==> src/rtl/comp_flag_bank.sv <==
// comp_flag_bank: per-bank 12-bit condition vectors with outstanding-compare scoreboards and a 1-cycle query port; macro COMP_FLAG_BYPASS_EN forwards writeback flags to a waiting query
`ifndef CMP
`define CMP 4'b1000
`endif
module comp_flag_bank #(
  parameter int NUM_BANKS = 4,
  parameter int FLAG_W = 10,
  parameter int MAX_OUT = 3
) (
  input  logic                         clk,
  input  logic                         reset,
  input  logic                         cmp_issue_vld,
  input  logic [$clog2(NUM_BANKS)-1:0] cmp_issue_bank,
  output logic                         cmp_issue_rdy,
  input  logic                         cmp_wb_vld,
  input  logic [3:0]                   ALU_op,
  input  logic [$clog2(NUM_BANKS)-1:0] cmp_wb_bank,
  input  logic [FLAG_W-1:0]            i_comp_flag,
  input  logic                         rd_vld,
  input  logic [$clog2(NUM_BANKS)-1:0] rd_bank,
  input  logic [3:0]                   rd_cond,
  output logic                         rd_rdy,
  output logic                         rd_resp_vld,
  output logic                         rd_true,
  output logic [FLAG_W+1:0]            o_comp_reg,
  output logic                         o_cond_err
);
  localparam int BW = $clog2(NUM_BANKS);
  localparam int VW = FLAG_W + 2;
  localparam logic [2:0] MAX_C = 3'(MAX_OUT);
  localparam logic [3:0] CMP_OP = `CMP;
  logic [FLAG_W-1:0] flags [NUM_BANKS];
  logic [2:0] cnt [NUM_BANKS];
  logic [NUM_BANKS-1:0] inc, dec;
  logic issue_fire, wb_fire, byp, cond_bad, wb_err;
  logic [VW-1:0] rd_vec;
  // handshakes, per-bank scoreboard strobes and the vector a query would capture
  always_comb begin
    cmp_issue_rdy = cnt[cmp_issue_bank] < MAX_C;
    issue_fire = cmp_issue_vld && cmp_issue_rdy;
    wb_fire = cmp_wb_vld && ALU_op == CMP_OP;
    wb_err = wb_fire && cnt[cmp_wb_bank] == 3'd0;
    for (int i = 0; i < NUM_BANKS; i++) begin
      inc[i] = issue_fire && cmp_issue_bank == BW'(i);
      dec[i] = wb_fire && cmp_wb_bank == BW'(i);
    end
`ifdef COMP_FLAG_BYPASS_EN
    byp = cnt[rd_bank] == 3'd1 && dec[rd_bank] && !inc[rd_bank];
`else
    byp = 1'b0;
`endif
    rd_rdy = rd_vld && (cnt[rd_bank] == 3'd0 || byp);
    rd_vec = {1'b1, 1'b0, byp ? i_comp_flag : flags[rd_bank]};
    cond_bad = {28'd0, rd_cond} >= VW;
  end
  // flag storage and outstanding counters; a same-bank issue and writeback cancel out, and a writeback never underflows
  always_ff @(posedge clk or negedge reset) begin
    if (!reset) begin
      for (int i = 0; i < NUM_BANKS; i++) begin
        flags[i] <= '0;
        cnt[i] <= '0;
      end
    end else begin
      for (int i = 0; i < NUM_BANKS; i++) begin
        if (dec[i]) flags[i] <= i_comp_flag;
        if (inc[i] && !dec[i]) cnt[i] <= cnt[i] + 3'd1;
        else if (dec[i] && !inc[i] && cnt[i] != 3'd0) cnt[i] <= cnt[i] - 3'd1;
      end
    end
  end
  // registered query response and sticky error for bad conditions or unexpected writebacks
  always_ff @(posedge clk or negedge reset) begin
    if (!reset) begin
      rd_resp_vld <= 1'b0;
      rd_true <= 1'b0;
      o_comp_reg <= '0;
      o_cond_err <= 1'b0;
    end else begin
      rd_resp_vld <= rd_rdy;
      if (rd_rdy) begin
        o_comp_reg <= rd_vec;
        rd_true <= cond_bad ? 1'b0 : rd_vec[rd_cond];
      end
      if ((rd_rdy && cond_bad) || wb_err) o_cond_err <= 1'b1;
    end
  end
endmodule

==> config.mk <==
export PLATFORM = asap7
export DESIGN_NAME = comp_flag_bank
export DESIGN_NICKNAME = d
export VERILOG_FILES = /design/src/rtl/comp_flag_bank.sv
export SDC_FILE = /design/constraint.sdc
export NUM_CORES = 1
export LEC_CHECK = 0
export BUFFER_PORTS_ARGS = -buffer_cell BUFx2_ASAP7_75t_R
export CORE_MARGIN = 0.5
export CORE_UTILIZATION = 60
export CORNER = BC
export CTS_BUF_LIST = BUFx2_ASAP7_75t_R BUFx4_ASAP7_75t_R BUFx8_ASAP7_75t_R
export CTS_CLUSTER_SIZE = 28
export DETAILED_ROUTE_END_ITERATION = 16
export PLACE_DENSITY = 0.86
export SLEW_MARGIN = 20
export SYNTH_ARGS = -nofsm -noshare
export SYNTH_HDL_FRONTEND = slang
export SYNTH_SLANG_ARGS = --single-unit
==> constraint.sdc <==
# times in ps, capacitances in fF
create_clock -name clk -period 590 [get_ports clk]
set_input_delay 88.5 -clock clk [delete_from_list [all_inputs] [get_ports clk]]
set_output_delay 88.5 -clock clk [all_outputs]
set_load 2 [all_outputs]
Yosys cells after proc, flatten, opt, wreduce, memory -nomap -nowiden

Index checks and enable logic that the tools add are counted.

Add/sub/neg operators: 8
$lt $le $gt $ge: 6
Eq/ne operators: 7
Multiplexer cells: 23
Bitwise logic cells: 3
Reductions and logical operators: 46

Operator list:

| kind                                                        | count |
|---|---|
| 2-to-1 mux 3 bit                                            | 14 |
| logical AND 1 bit                                           | 25 |
| binary-select mux 10 bit (select 2 bit)                     | 1 |
| 2-to-1 mux 10 bit                                           | 2 |
| binary-select mux 3 bit (select 2 bit)                      | 3 |
| adder 3 x 1 -> 3 bit (second input constant)                | 4 |
| nonzero test 3 bit                                          | 4 |
| subtractor 3 x 1 -> 3 bit (second input constant)           | 4 |
| greater-or-equal comparator 3 bit (second input constant)   | 3 |
| inverter 2 -> 3 bit                                         | 3 |
| equality test 2 bit (second input constant)                 | 4 |
| logical NOT 1 bit                                           | 8 |
| nonzero test 2 bit                                          | 4 |
| logical NOT 3 bit                                           | 2 |
| less-than comparator 4 x 5 -> 1 bit (second input constant) | 1 |
| binary-select mux 1 bit (select 4 bit)                      | 1 |
| equality test 2 x 1 -> 1 bit (second input constant)        | 2 |
| equality test 4 bit (second input constant)                 | 1 |
| greater-or-equal comparator 4 bit (second input constant)   | 1 |
| logical NOT 2 bit                                           | 2 |
| less-than comparator 3 x 2 -> 1 bit (second input constant) | 1 |
| 2-to-1 mux 1 bit                                            | 2 |
| logical OR 1 bit                                            | 1 |

Bits in registers: 66
Input port bits: 29
Output and inout bits: 17

Logic depth before layout (Yosys ltp)

Gate-level depths: netlist of run 1.

Word-level depth: 12
Gate-level depth with buffers: 9
Depth with buffers taken out: 9

Worst setup path after synthesis of run 1

Ideal clock, no wire load.

Path type: input to output
From: input rd_bank[0]
To: output rd_rdy
Arrival: 201.8 ps
Data required time: 501.5 ps
Path slack: 299.7 ps
Stages on the path: 7
Buffers on the path: 2
Path through: BUFx6f INVx4 NAND2x1 OA211x2 OR3x1 BUFx3 INVx3

Word-level cells in the longest chain between the ends: 6

Ends and longest elaborated chain:

| what                                                | line | source |
|---|---|---|
| start: declaration                                  | 20   | `input logic [$clog2(NUM_BANKS)-1:0] rd_bank,` |
| inverter 2 -> 3 bit (implied by the code)           | 52   | `rd_rdy = rd_vld && (cnt[rd_bank] == 3'd0 \|\| byp);` |
| binary-select mux 3 bit (select 2 bit)              | 52   |  |
| 2-to-1 mux 3 bit (implied by the code) (2 in a row) | 52   |  |
| logical NOT 3 bit                                   | 52   |  |
| logical AND 1 bit                                   | 52   |  |
| end: declaration                                    | 22   | `output logic rd_rdy,` |

Every way passes these cells. The select of a mux whose other input is x is not followed.

Final worst setup path of run 1

Ends and elaborated chain as after synthesis.

==> impl_metrics.sql, run 1 <==
INSERT INTO impl_metrics (metric_group, metric, value, unit) VALUES
('worst_setup_path', 'r2r.worst_path.cells', '6', ''),
('drt', 'final_antenna_net_count', '0', ''),
('global_routing', 'pin_count_of_the_biggest_net_entering_global_routing', '67', ''),
('global_routing', 'first_global_vias', '3587', ''),
('global_routing', 'total_routing_usage_reported_by_global_routing', '11.44', '%'),
('global_routing', 'grt-ovfl-total', '0', ''),
('synth', 'dominantRegCellSynth', 'DFFASRHQNx1', ''),
('sta', 'slew_violations', '0', ''),
('place', 'place_worst_setup_slack', '182.9', 'ps'),
('clock_tree', 'cts_buffer_depth', '2', ''),
('synth', 'yosys-top-cells-count', 'DFFASRHQNx1 (66), INVx1 (55), AO21x1 (50), NAND2x1 (41), AND2x2 (22)', ''),
('place', 'globalplace.congestion', '0.6063', ''),
('cells_and_area', 'largest_register_ffs', '40', ''),
('sta', 'tightest_slew', '248.1', 'ps'),
('clock_tree', 'clkSinkCount', '66', ''),
('clock_tree', 'root_buffer', 'BUFx2', ''),
('synth', 'yosys_register_bits', '66', ''),
('drt', 'route.detailed.vias_per_inst', '6.722', ''),
('sta', 'fmax', '2457', 'MHz'),
('clock_tree', 'tritoncts_clock_tree', 'built', ''),
('hold_path', 'whs_path_depth', '1', ''),
('synth', 'synthDominantCellAreaShare', '44.84', '%'),
('die', 'ioPinCount', '46', ''),
('die', 'floorplan.initialDensity', '61.78', '%'),
('clock_tree', 'path_clk_slew', '27', 'ps'),
('die', 'floorplan.die_area', '113.3', 'sq um'),
('synth', 'syn_avg_cell_area', '0.1385', 'sq um'),
('drt', 'detailedRoute.firstPassIterationCount', '4', ''),
('synth', 'synth_area_leader_cell', 'DFFASRHQNx1', ''),
('cells_and_area', 'layout-drive-gt1-share', '28.29', '%'),
('sta', 'setup_viol_count_final', '0', ''),
('clock_tree', 'cts_max_level', '3', ''),
('sta', 'totalNegativeSetupSlack', '0', 'ps'),
('sta', 'timing.slew.headroom', '22.48', '%'),
('drt', 'detailedRoute.firstIterationViolations', '119', ''),
('hold_path', 'worst_hold_path_type', 'reg -> reg', ''),
('worst_setup_path', 'cp.arrival', '318', 'ps'),
('place', 'cell_area_after_placement', '62.07', 'sq um'),
('sta', 'finalCritPeriodShare', '68.97', '%'),
('drt', 'vias', '3892', ''),
('cells_and_area', 'areaGrowthSynthToFinish', '13.82', '%'),
('job', 'max_cap_violations', '0', ''),
('drt', 'wirelength', '986', 'microns'),
('worst_setup_path', 'critical_path_type', 'in -> out', ''),
('sta', 'period_minus_slack', '406.9', 'ps'),
('drt', 'drt_drc_violations_left', '0', ''),
('synth', 'synth.area.top_cells', 'DFFASRHQNx1 (45%), AO21x1 (7.8%), NAND2x1 (6.4%)', ''),
('synth', 'count_of_mapped_cells_out_of_synthesis', '403', ''),
('global_routing', 'wire_length_of_the_first_global_routing_pass', '1649', 'microns'),
('power', 'power.ir.vdd_worst', '0.001917', 'V'),
('clock_tree', 'cts-hold-fix-buffers', '0', ''),
('synth', 'post_synth_instance_area', '55.80', 'sq um'),
('die', 'die_height', '10.64', 'microns'),
('sta', 'final.setup.worst_slack', '183.1', 'ps'),
('cells_and_area', 'layout.nets', '537', ''),
('synth', 'synth-seq-area-share', '44.84', '%'),
('power', 'power-per-cell-area', '7269', 'mW/mm^2'),
('clock_tree', 'postCtsSetupRepairBufs', '0', ''),
('clock_tree', 'post_cts_resized', '0', ''),
('drt', 'detail_route.wl_per_cell', '1.703', 'microns'),
('synth', 'synth.most_common_cell', 'DFFASRHQNx1', ''),
('synth', 'synthDistinctLibCells', '40', ''),
('place', 'place.detailed.hpwl', '738.3', 'microns'),
('outcome', 'run_status', 'finished clean', ''),
('die', 'floorplan.die.width', '10.64', 'microns'),
('worst_setup_path', 'cp_max_fo', '36', ''),
('power', 'design_power_total', '461.7', 'uW'),
('clock_tree', 'cts_made_buffers', '9', ''),
('synth', 'yosysWarningCount', '1', ''),
('die', 'design.core.area', '90.32', 'sq um'),
('worst_setup_path', 'end_kind', 'output port', ''),
('cells_and_area', 'antennaDiodeCount', '0', ''),
('die', 'num_rows', '35', ''),
('clock_tree', 'later_pin_clock_latency_in_the_skew_report', '47', 'ps'),
('place', 'buffer_ports.inserted', '44', ''),
('power', 'cellLeakagePower', '0.03249', 'uW'),
('cells_and_area', 'fin_area', '63.51', 'sq um'),
('sta', 'clock_skew', '5.181', 'ps'),
('worst_setup_path', 'rrSetupSlack', '335', 'ps'),
('synth', 'synth_async_sr_flop_share', '100.0', '%'),
('sta', 'rsz0062_at_grt', 'false', ''),
('worst_setup_path', 'worst_ep_required_time', '501', 'ps'),
('worst_setup_path', 'startpoint_type', 'input pin', ''),
('sta', 'timing_hold_violations_final', '0', '');
==> routing by layer <==
layer,wire [microns],GRT usage (%),vias to the layer above
M3,471,21.62,279
M7,0,0,-
M4,114,2.638,35
M5,23,3.069,0
M2,376,29.39,2118
M1,-,-,1460
M6,0,0,0
==> cell families (layout without fill, tap and decap cells) <==
logic type,count (synthesis),in the layout,share of synthesized area [%]
buffers and inverters,77,118,7.970
other,2,67,0.1568
AOI/OAI and AO/OA,111,111,21.09
DFF,66,66,44.84
xor gates and xnor gates,4,4,1.202
adders and majority gates,4,4,1.463
and+or+nand+nor,139,139,23.28
==> power breakdown <==
group,switching (uW),internal (uW)
registers,28.4,189
clock network,65.8,41.1
logic,68.5,68.7
total,163,299
==> through the flow <==
stage	cells	hold WS, ps	utilization (%)
after floorplan	468	36.03	-
after global placement	563	37.79	68.72
after detailed placement	563	37.47	68.72
after CTS	579	37.89	70.31
after global routing	579	39.07	70.31
final	579	37.48	70.31
==> layout make-up <==
cell class | instances | area [sq um]
fillers | 466 | 26.81
multi-input cells | 258 | 26.24
flip-flops and latches | 66 | 25.02
repair buffers | 44 | 3.208
tie cells | 67 | 2.931
inverters | 58 | 2.624
well taps | 70 | 2.041
clock buffers | 11 | 1.006
clock inverters | 5 | 0.4374
==> worst max-delay path, cell delays in order <==
cell	delay (ps)
BUFx2	45
INVx4	27
NAND2x1	8
OA211x2	26
OR3x1	70
INVx3	26
BUFx2	21
==> placed cells by master (no fill, tap or decap), types with 11 or more instances in the layout <==
cell type | Yosys | final
DFFASRHQNx1 | 66 | 66
INVx1 | 55 | 55
NAND2x1 | 41 | 41
AND3x1 | 12 | 12
OR3x1 | 11 | 11
OA21x2 | 21 | 21
AND2x2 | 22 | 22
AO21x1 | 50 | 50
OA211x2 | 15 | 15
NOR2x1 | 20 | 20
BUFx2 | 9 | 53
TIEHIx1 | 1 | 66
==> worst paths after layout <==
path	startpoint	to
max	rd_bank[0]	rd_rdy
min	o_comp_reg[11]	o_comp_reg[11]
max reg2reg	cnt[8]	rd_true
min reg2reg	o_comp_reg[11]	o_comp_reg[11]
max in group asynchronous	reset	flags[35]
min in group asynchronous	reset	cnt[10]
Power figures use the tool's default switching activity.
==> run 2: changes to the inputs <==
Clock period 590 ps to 381 ps, I/O delays scaled along.
==> impl_metrics.sql, run 2 (synthesis results as in run 1) <==
INSERT INTO impl_metrics (metric_group, metric, value, unit) VALUES
('clock_tree', 'tritoncts_clock_tree', 'built', ''),
('die', 'die_height', '10.64', 'microns'),
('clock_tree', 'cts_made_buffers', '9', ''),
('global_routing', 'first_global_vias', '3604', ''),
('sta', 'setup_viol_count_final', '0', ''),
('worst_setup_path', 'worst_ep_required_time', '324', 'ps'),
('sta', 'slew_violations', '0', ''),
('global_routing', 'total_routing_usage_reported_by_global_routing', '11.18', '%'),
('worst_setup_path', 'cpMaxStageDelayCell', 'DFFASRHQNx1', ''),
('sta', 'timing_hold_violations_final', '0', ''),
('clock_tree', 'cts_buffer_depth', '2', ''),
('worst_setup_path', 'crit_path_cell_trace', 'AND3x1 -> INVx1 -> OA211x2 -> OR3x1 -> INVx3 -> BUFx2', ''),
('sta', 'clock_skew', '3.514', 'ps'),
('worst_setup_path', 'r2r-start', 'cnt[3]', ''),
('die', 'floorplan.die.width', '10.64', 'microns'),
('cells_and_area', 'antennaDiodeCount', '0', ''),
('drt', 'detailedRoute.firstPassIterationCount', '4', ''),
('place', 'place.detailed.hpwl', '717.4', 'microns'),
('die', 'design.core.area', '90.32', 'sq um'),
('global_routing', 'pin_count_of_the_biggest_net_entering_global_routing', '67', ''),
('drt', 'final_antenna_net_count', '0', ''),
('cells_and_area', 'postLayoutCoreUtil', '70.30', '%'),
('power', 'power.ir.vdd_worst', '0.002580', 'V'),
('hold_path', 'worstHoldStart', 'i_comp_flag[6]', ''),
('place', 'buffer_ports.inserted', '44', ''),
('worst_setup_path', 'cp.arrival', '224', 'ps'),
('drt', 'wirelength', '984', 'microns'),
('sta', 'period_minus_slack', '281.6', 'ps'),
('worst_setup_path', 'r2r.worst_path.cells', '8', ''),
('global_routing', 'wire_length_of_the_first_global_routing_pass', '1613', 'microns'),
('die', 'floorplan.die_area', '113.3', 'sq um'),
('clock_tree', 'post_cts_resized', '0', ''),
('cells_and_area', 'areaGrowthSynthToFinish', '13.80', '%'),
('die', 'num_rows', '35', ''),
('clock_tree', 'root_buffer', 'BUFx2', ''),
('clock_tree', 'path_clk_slew', '26', 'ps'),
('clock_tree', 'cts-hold-fix-buffers', '0', ''),
('cells_and_area', 'mostFrequentLayoutCells', 'DFFASRHQNx1 (66), TIEHIx1 (66), INVx1 (55), BUFx2 (55), AO21x1 (50)', ''),
('power', 'cellLeakagePower', '0.03253', 'uW'),
('drt', 'route.detailed.vias_per_inst', '6.596', ''),
('drt', 'detailroute.wirelength.m3', '502', 'microns'),
('clock_tree', 'later_pin_clock_latency_in_the_skew_report', '46', 'ps'),
('die', 'floorplan.initialDensity', '61.78', '%'),
('hold_path', 'whs_path_depth', '2', ''),
('drt', 'detail_route.wl_per_cell', '1.691', 'microns'),
('drt', 'detailroute.wirelength.m4', '105', 'microns'),
('worst_setup_path', 'end_kind', 'output port', ''),
('clock_tree', 'cts_max_level', '3', ''),
('hold_path', 'worst_hold_path_type', 'in -> reg', ''),
('sta', 'fmax', '3551', 'MHz'),
('sta', 'tightest_slew', '231.1', 'ps'),
('cells_and_area', 'largest_register_ffs', '40', ''),
('drt', 'drt_drc_violations_left', '0', ''),
('sta', 'finalCritPeriodShare', '73.92', '%'),
('job', 'max_cap_violations', '0', ''),
('drt', 'vias', '3839', ''),
('drt', 'detailedRoute.firstIterationViolations', '103', ''),
('place', 'globalplace.congestion', '0.5313', ''),
('global_routing', 'grt-ovfl-total', '0', ''),
('worst_setup_path', 'critical_path_type', 'reg -> out', ''),
('cells_and_area', 'layout.nets', '540', ''),
('outcome', 'run_status', 'finished clean', ''),
('worst_setup_path', 'timing.rr.end', 'cnt[5]', ''),
('clock_tree', 'clkSinkCount', '66', ''),
('worst_setup_path', 'rrSetupSlack', '152', 'ps'),
('cells_and_area', 'layout-drive-gt1-share', '28.71', '%'),
('worst_setup_path', 'cp_max_fo', '7', ''),
('die', 'ioPinCount', '46', ''),
('worst_setup_path', 'startpoint_type', 'register', ''),
('hold_path', 'hold_path_end', 'flags[6]', ''),
('sta', 'rsz0062_at_grt', 'false', ''),
('power', 'power-per-cell-area', '10860', 'mW/mm^2'),
('clock_tree', 'postCtsSetupRepairBufs', '0', ''),
('worst_setup_path', 'crit_path_max_incr_delay', '57', 'ps'),
('drt', 'wire_length_the_detailed_router_placed_on_m2', '357', 'microns'),
('sta', 'totalNegativeSetupSlack', '0', 'ps'),
('sta', 'timing.slew.headroom', '27.80', '%');
run 2: changes by cell type in the layout (fill, tap and decap cells not counted):
cell	delta
BUFx3	+3
BUFx8	-2
INVx2	+2
INVx4	-1
BUFx2	+2
INVx5	-1
run 2: critical path: cells and delay by family (launching register included):
| family | cells | cell delay [ps] |
|---|---|---|
| AOI/OAI and AO/OA | 1 | 22 |
| buffers and inverters | 3 | 37 |
| DFF | 1 | 57 |
| and+or+nand+nor | 2 | 60 |
run 2: metrics by stage:
stage	hold WS, ps	setup WS, ps	std cells	power (uW)	area, sq um
2_1_floorplan	36.03	137.3	468	512.4	58.64
3_3_place_gp	37.28	104.5	566	548.4	62.33
3_5_place_dp	38.10	101.2	566	552.4	62.33
4_1_cts	24.16	100.2	582	688.2	63.50
5_1_grt	22.14	92.61	582	710.5	63.50
6_report	24.60	99.36	582	689.8	63.50
run 2: layer usage:
metal	GRT usage [%]	vias to the layer above	share of wire [%]
M1	-	1465	-
M2	26.25	2116	36
M3	22.90	227	51
M4	2.747	31	11
M5	2.957	0	1.9
M6	0	0	0
M7	0	-	0
run 2: worst max path at each step:
stage                     from      end  slack, ps  cells past startpoint
floorplan           cmp_wb_vld   cnt[5]        137                      8
global placement    cmp_wb_vld  cnt[11]        105                      9
detailed placement  cmp_wb_vld  cnt[11]        101                      9
CTS                     cnt[8]   rd_rdy        100                      6
global route            cnt[8]   rd_rdy         93                      6
finish                  cnt[8]   rd_rdy         99                      6
run 2: area by class of cell:
cell class                      count  area, sq um
Fill cell                         467        26.83
Multi-Input combinational cell    258        26.24
Sequential cell                    66        25.02
Timing Repair Buffer               47        3.470
Tie cell                           67        2.931
Inverter                           58        2.624
Tap cell                           70        2.041
Clock buffer                       11       0.8019
Clock inverter                      5       0.3645
run 2: report_power, final:
part / internal, uW / total (uW) / leakage, uW / switching [uW]
clock network: 44.5 / 143 / 0.000723 / 98.4
registers: 293 / 334 / 0.00799 / 41.4
logic: 106 / 213 / 0.0238 / 106
total: 444 / 690 / 0.0325 / 246
==> run 3: changes to the inputs <==
Settings changed: ABC_AREA from default to 1, CORE_UTILIZATION 60 to 55, PLACE_DENSITY 0.86 to 0.83.
Clock period 381 ps to 250 ps, I/O delays scaled along.
==> impl_metrics.sql, run 3 <==
INSERT INTO impl_metrics (metric_group, metric, value, unit) VALUES
('outcome', 'run_status', 'finished clean', ''),
('clock_tree', 'cts_max_level', '3', ''),
('synth', 'syn_avg_cell_area', '0.1334', 'sq um'),
('worst_setup_path', 'startpoint_type', 'register', ''),
('drt', 'detailroute.wirelength.m4', '133', 'microns'),
('synth', 'synthDistinctLibCells', '31', ''),
('power', 'cellLeakagePower', '0.03476', 'uW'),
('power', 'power.ir.vdd_worst', '0.007875', 'V'),
('synth', 'synth_async_sr_flop_share', '100.0', '%'),
('cells_and_area', 'layout_commonest_cell', 'NOR2x1', ''),
('power', 'power.internal', '879.0', 'uW'),
('drt', 'vias', '4157', ''),
('clock_tree', 'root_buffer', 'BUFx2', ''),
('drt', 'detailedRoute.firstIterationViolations', '85', ''),
('worst_setup_path', 'cpMaxStageDelayCell', 'DFFASRHQNx1', ''),
('die', 'floorplan.die.width', '11.45', 'microns'),
('sta', 'clock_skew', '4.046', 'ps'),
('hold_path', 'worst_hold_path_type', 'in -> reg', ''),
('global_routing', 'pin_count_of_the_biggest_net_entering_global_routing', '47', ''),
('cells_and_area', 'antennaDiodeCount', '0', ''),
('global_routing', 'total_routing_usage_reported_by_global_routing', '10.50', '%'),
('worst_setup_path', 'end_kind', 'output port', ''),
('synth', 'dominantRegCellSynth', 'DFFASRHQNx1', ''),
('drt', 'final_antenna_net_count', '0', ''),
('cells_and_area', 'mostFrequentLayoutCells', 'NOR2x1 (92), DFFASRHQNx1 (66), TIEHIx1 (66)', ''),
('job', 'max_cap_violations', '0', ''),
('power', 'power-per-cell-area', '20280', 'mW/mm^2'),
('die', 'design.core.area', '106.4', 'sq um'),
('drt', 'detailedRoute.firstPassIterationCount', '4', ''),
('power', 'power.switching_fraction', '38.90', '%'),
('synth', 'yosys_register_bits', '66', ''),
('worst_setup_path', 'cp_top_family', 'buffers and inverters', ''),
('drt', 'detail_route.wl_per_cell', '1.565', 'microns'),
('worst_setup_path', 'worst_ep_required_time', '213', 'ps'),
('die', 'ioPinCount', '46', ''),
('die', 'die_height', '11.45', 'microns'),
('cells_and_area', 'layout.nets', '620', ''),
('sta', 'setup_viol_count_final', '0', ''),
('synth', 'yosysWarningCount', '1', ''),
('synth', 'synth.most_common_cell', 'NOR2x1', ''),
('clock_tree', 'later_pin_clock_latency_in_the_skew_report', '49', 'ps'),
('synth', 'count_of_mapped_cells_out_of_synthesis', '450', ''),
('clock_tree', 'path_clk_slew', '27', 'ps'),
('sta', 'timing_hold_violations_final', '0', ''),
('sta', 'period_minus_slack', '241.8', 'ps'),
('drt', 'wire_length_the_detailed_router_placed_on_m2', '364', 'microns'),
('power', 'power_frac_seq', '40.4', '%'),
('clock_tree', 'cts_buffer_depth', '2', ''),
('synth', 'synthDominantCellAreaShare', '41.69', '%'),
('clock_tree', 'tritoncts_clock_tree', 'built', ''),
('place', 'globalplace.congestion', '0.5637', ''),
('cells_and_area', 'layout-drive-gt1-share', '21.83', '%'),
('worst_setup_path', 'cp_max_fo', '3', ''),
('sta', 'timing.slew.headroom', '76.40', '%'),
('global_routing', 'first_global_vias', '3952', ''),
('cells_and_area', 'fin_area', '70.96', 'sq um'),
('die', 'floorplan.die_area', '131.0', 'sq um'),
('drt', 'route.detailed.vias_per_inst', '6.232', ''),
('cells_and_area', 'areaGrowthSynthToFinish', '18.25', '%'),
('global_routing', 'grt-ovfl-total', '0', ''),
('worst_setup_path', 'count_of_buffering_cells_on_the_critical_path_with_inverters_included', '4', ''),
('drt', 'drt_drc_violations_left', '0', ''),
('clock_tree', 'cts_made_buffers', '9', ''),
('die', 'floorplan.initialDensity', '56.41', '%'),
('power', 'combinationalPowerShare', '44.1', '%'),
('sta', 'fmax', '4136', 'MHz'),
('sta', 'tightest_slew', '75.51', 'ps'),
('place', 'place.detailed.hpwl', '782.5', 'microns'),
('cells_and_area', 'postLayoutCoreUtil', '66.71', '%'),
('global_routing', 'wire_length_of_the_first_global_routing_pass', '1802', 'microns'),
('worst_setup_path', 'timing.critical_path.mode_cell', 'BUFx3', ''),
('drt', 'top_signal_layer_used', 'M5', ''),
('die', 'num_rows', '38', ''),
('clock_tree', 'clkSinkCount', '66', ''),
('synth', 'synth_area_leader_cell', 'DFFASRHQNx1', ''),
('worst_setup_path', 'critical_path_type', 'reg -> out', ''),
('synth', 'post_synth_instance_area', '60.01', 'sq um'),
('power', 'p_switching', '559.7', 'uW'),
('drt', 'detailroute.wirelength.m3', '516', 'microns'),
('cells_and_area', 'largest_register_ffs', '40', ''),
('power', 'share_clk_of_total_power', '15.6', '%'),
('synth', 'yosys-top-cells-count', 'NOR2x1 (92), DFFASRHQNx1 (66), AO21x1 (65), INVx1 (59), NAND2x1 (33)', ''),
('synth', 'synth.area.top_cells', 'DFFASRHQNx1 (42%), NOR2x1 (13%), AO21x1 (9.5%)', ''),
('worst_setup_path', 'crit_path_cell_trace', 'BUFx3 -> NOR2x1 -> BUFx3 -> OAI21x1 -> NAND2x1 -> AOI21x1 -> BUFx3 -> BUFx2', ''),
('worst_setup_path', 'cp.arrival', '204', 'ps'),
('place', 'buffer_ports.inserted', '44', ''),
('sta', 'slew_violations', '0', ''),
('drt', 'wirelength', '1044', 'microns'),
('worst_setup_path', 'crit_path_max_incr_delay', '49', 'ps'),
('place', 'cell_area_after_placement', '68.47', 'sq um'),
('synth', 'synth-seq-area-share', '41.69', '%'),
('sta', 'finalCritPeriodShare', '96.72', '%');
-- run 3: repair_timing --
| item | 4_1_cts | 5_1_grt |
|---|---|---|
| endpoints found under the setup margin | 1 | 2 |
| hold buffers | 1 | 3 |
| resized for setup | 1 | 2 |
| setup buffers | 9 | 2 |
| hold endpoints to repair | 17 | 5 |
| pin swaps | 2 | 2 |
-- run 3: per-layer routing --
metal  global-route usage [%]  vias up
M3                      20.28      268
M6                          0        0
M1                          -     1610
M5                      3.298        0
M7                          0        -
M2                      25.52     2241
M4                      2.769       38
-- run 3: kinds of logic after synthesis --
family                     synth area share (%)
and+or+nand+nor                           25.15
AOI/OAI and AO/OA                         21.14
buffers and inverters                     8.236
DFF                                       41.69
xor gates and xnor gates                  2.284
adders and majority gates                 1.361
other                                    0.1458
-- run 3: metrics by stage --
step | cells | setup TNS, ps | hold WS [ps] | setup slack, ps | power, uW
finish | 667 | 0 | 3.336 | 8.207 | 1439
CTS | 662 | 0 | 3.248 | 1.510 | 1431
global route | 667 | -0.3003 | 0.6179 | -0.3003 | 1491
floorplan | 515 | 0 | 20.60 | 18.76 | 1062
global placement | 637 | 0 | 37.28 | 2.931 | 1171
detailed placement | 637 | -8.595 | 37.36 | -5.128 | 1183
-- run 3: final cells by class --
class,count,area [sq um]
Clock buffer,10,0.8311
Clock inverter,5,0.3645
Fill cell,560,35.41
Inverter,64,2.960
Multi-Input combinational cell,296,29.96
Sequential cell,66,25.02
Tap cell,76,2.216
Tie cell,67,2.931
Timing Repair Buffer,83,6.678
-- run 3: worst paths after layout --
check	start	endpoint	slack, ps	depth (start not counted)
max in group asynchronous	reset	cnt[1]	177	3
min in group asynchronous	reset	cnt[9]	8	2
hold reg to reg	o_comp_reg[11]	o_comp_reg[11]	38	1
setup / recovery	cnt[10]	cmp_issue_rdy	8	8
hold / removal	i_comp_flag[4]	flags[24]	3	2
setup reg to reg	cnt[9]	cnt[4]	12	11
-- run 3: power groups by stage --
stage                     Clock (uW)  Sequential (uW)  Combinational (uW)
final                            224              581                 634
after global routing             237              588                 667
after CTS                        224              581                 626
after detailed placement           0              600                 584
after global placement             0              599                 572
after floorplan                    0              593                 469
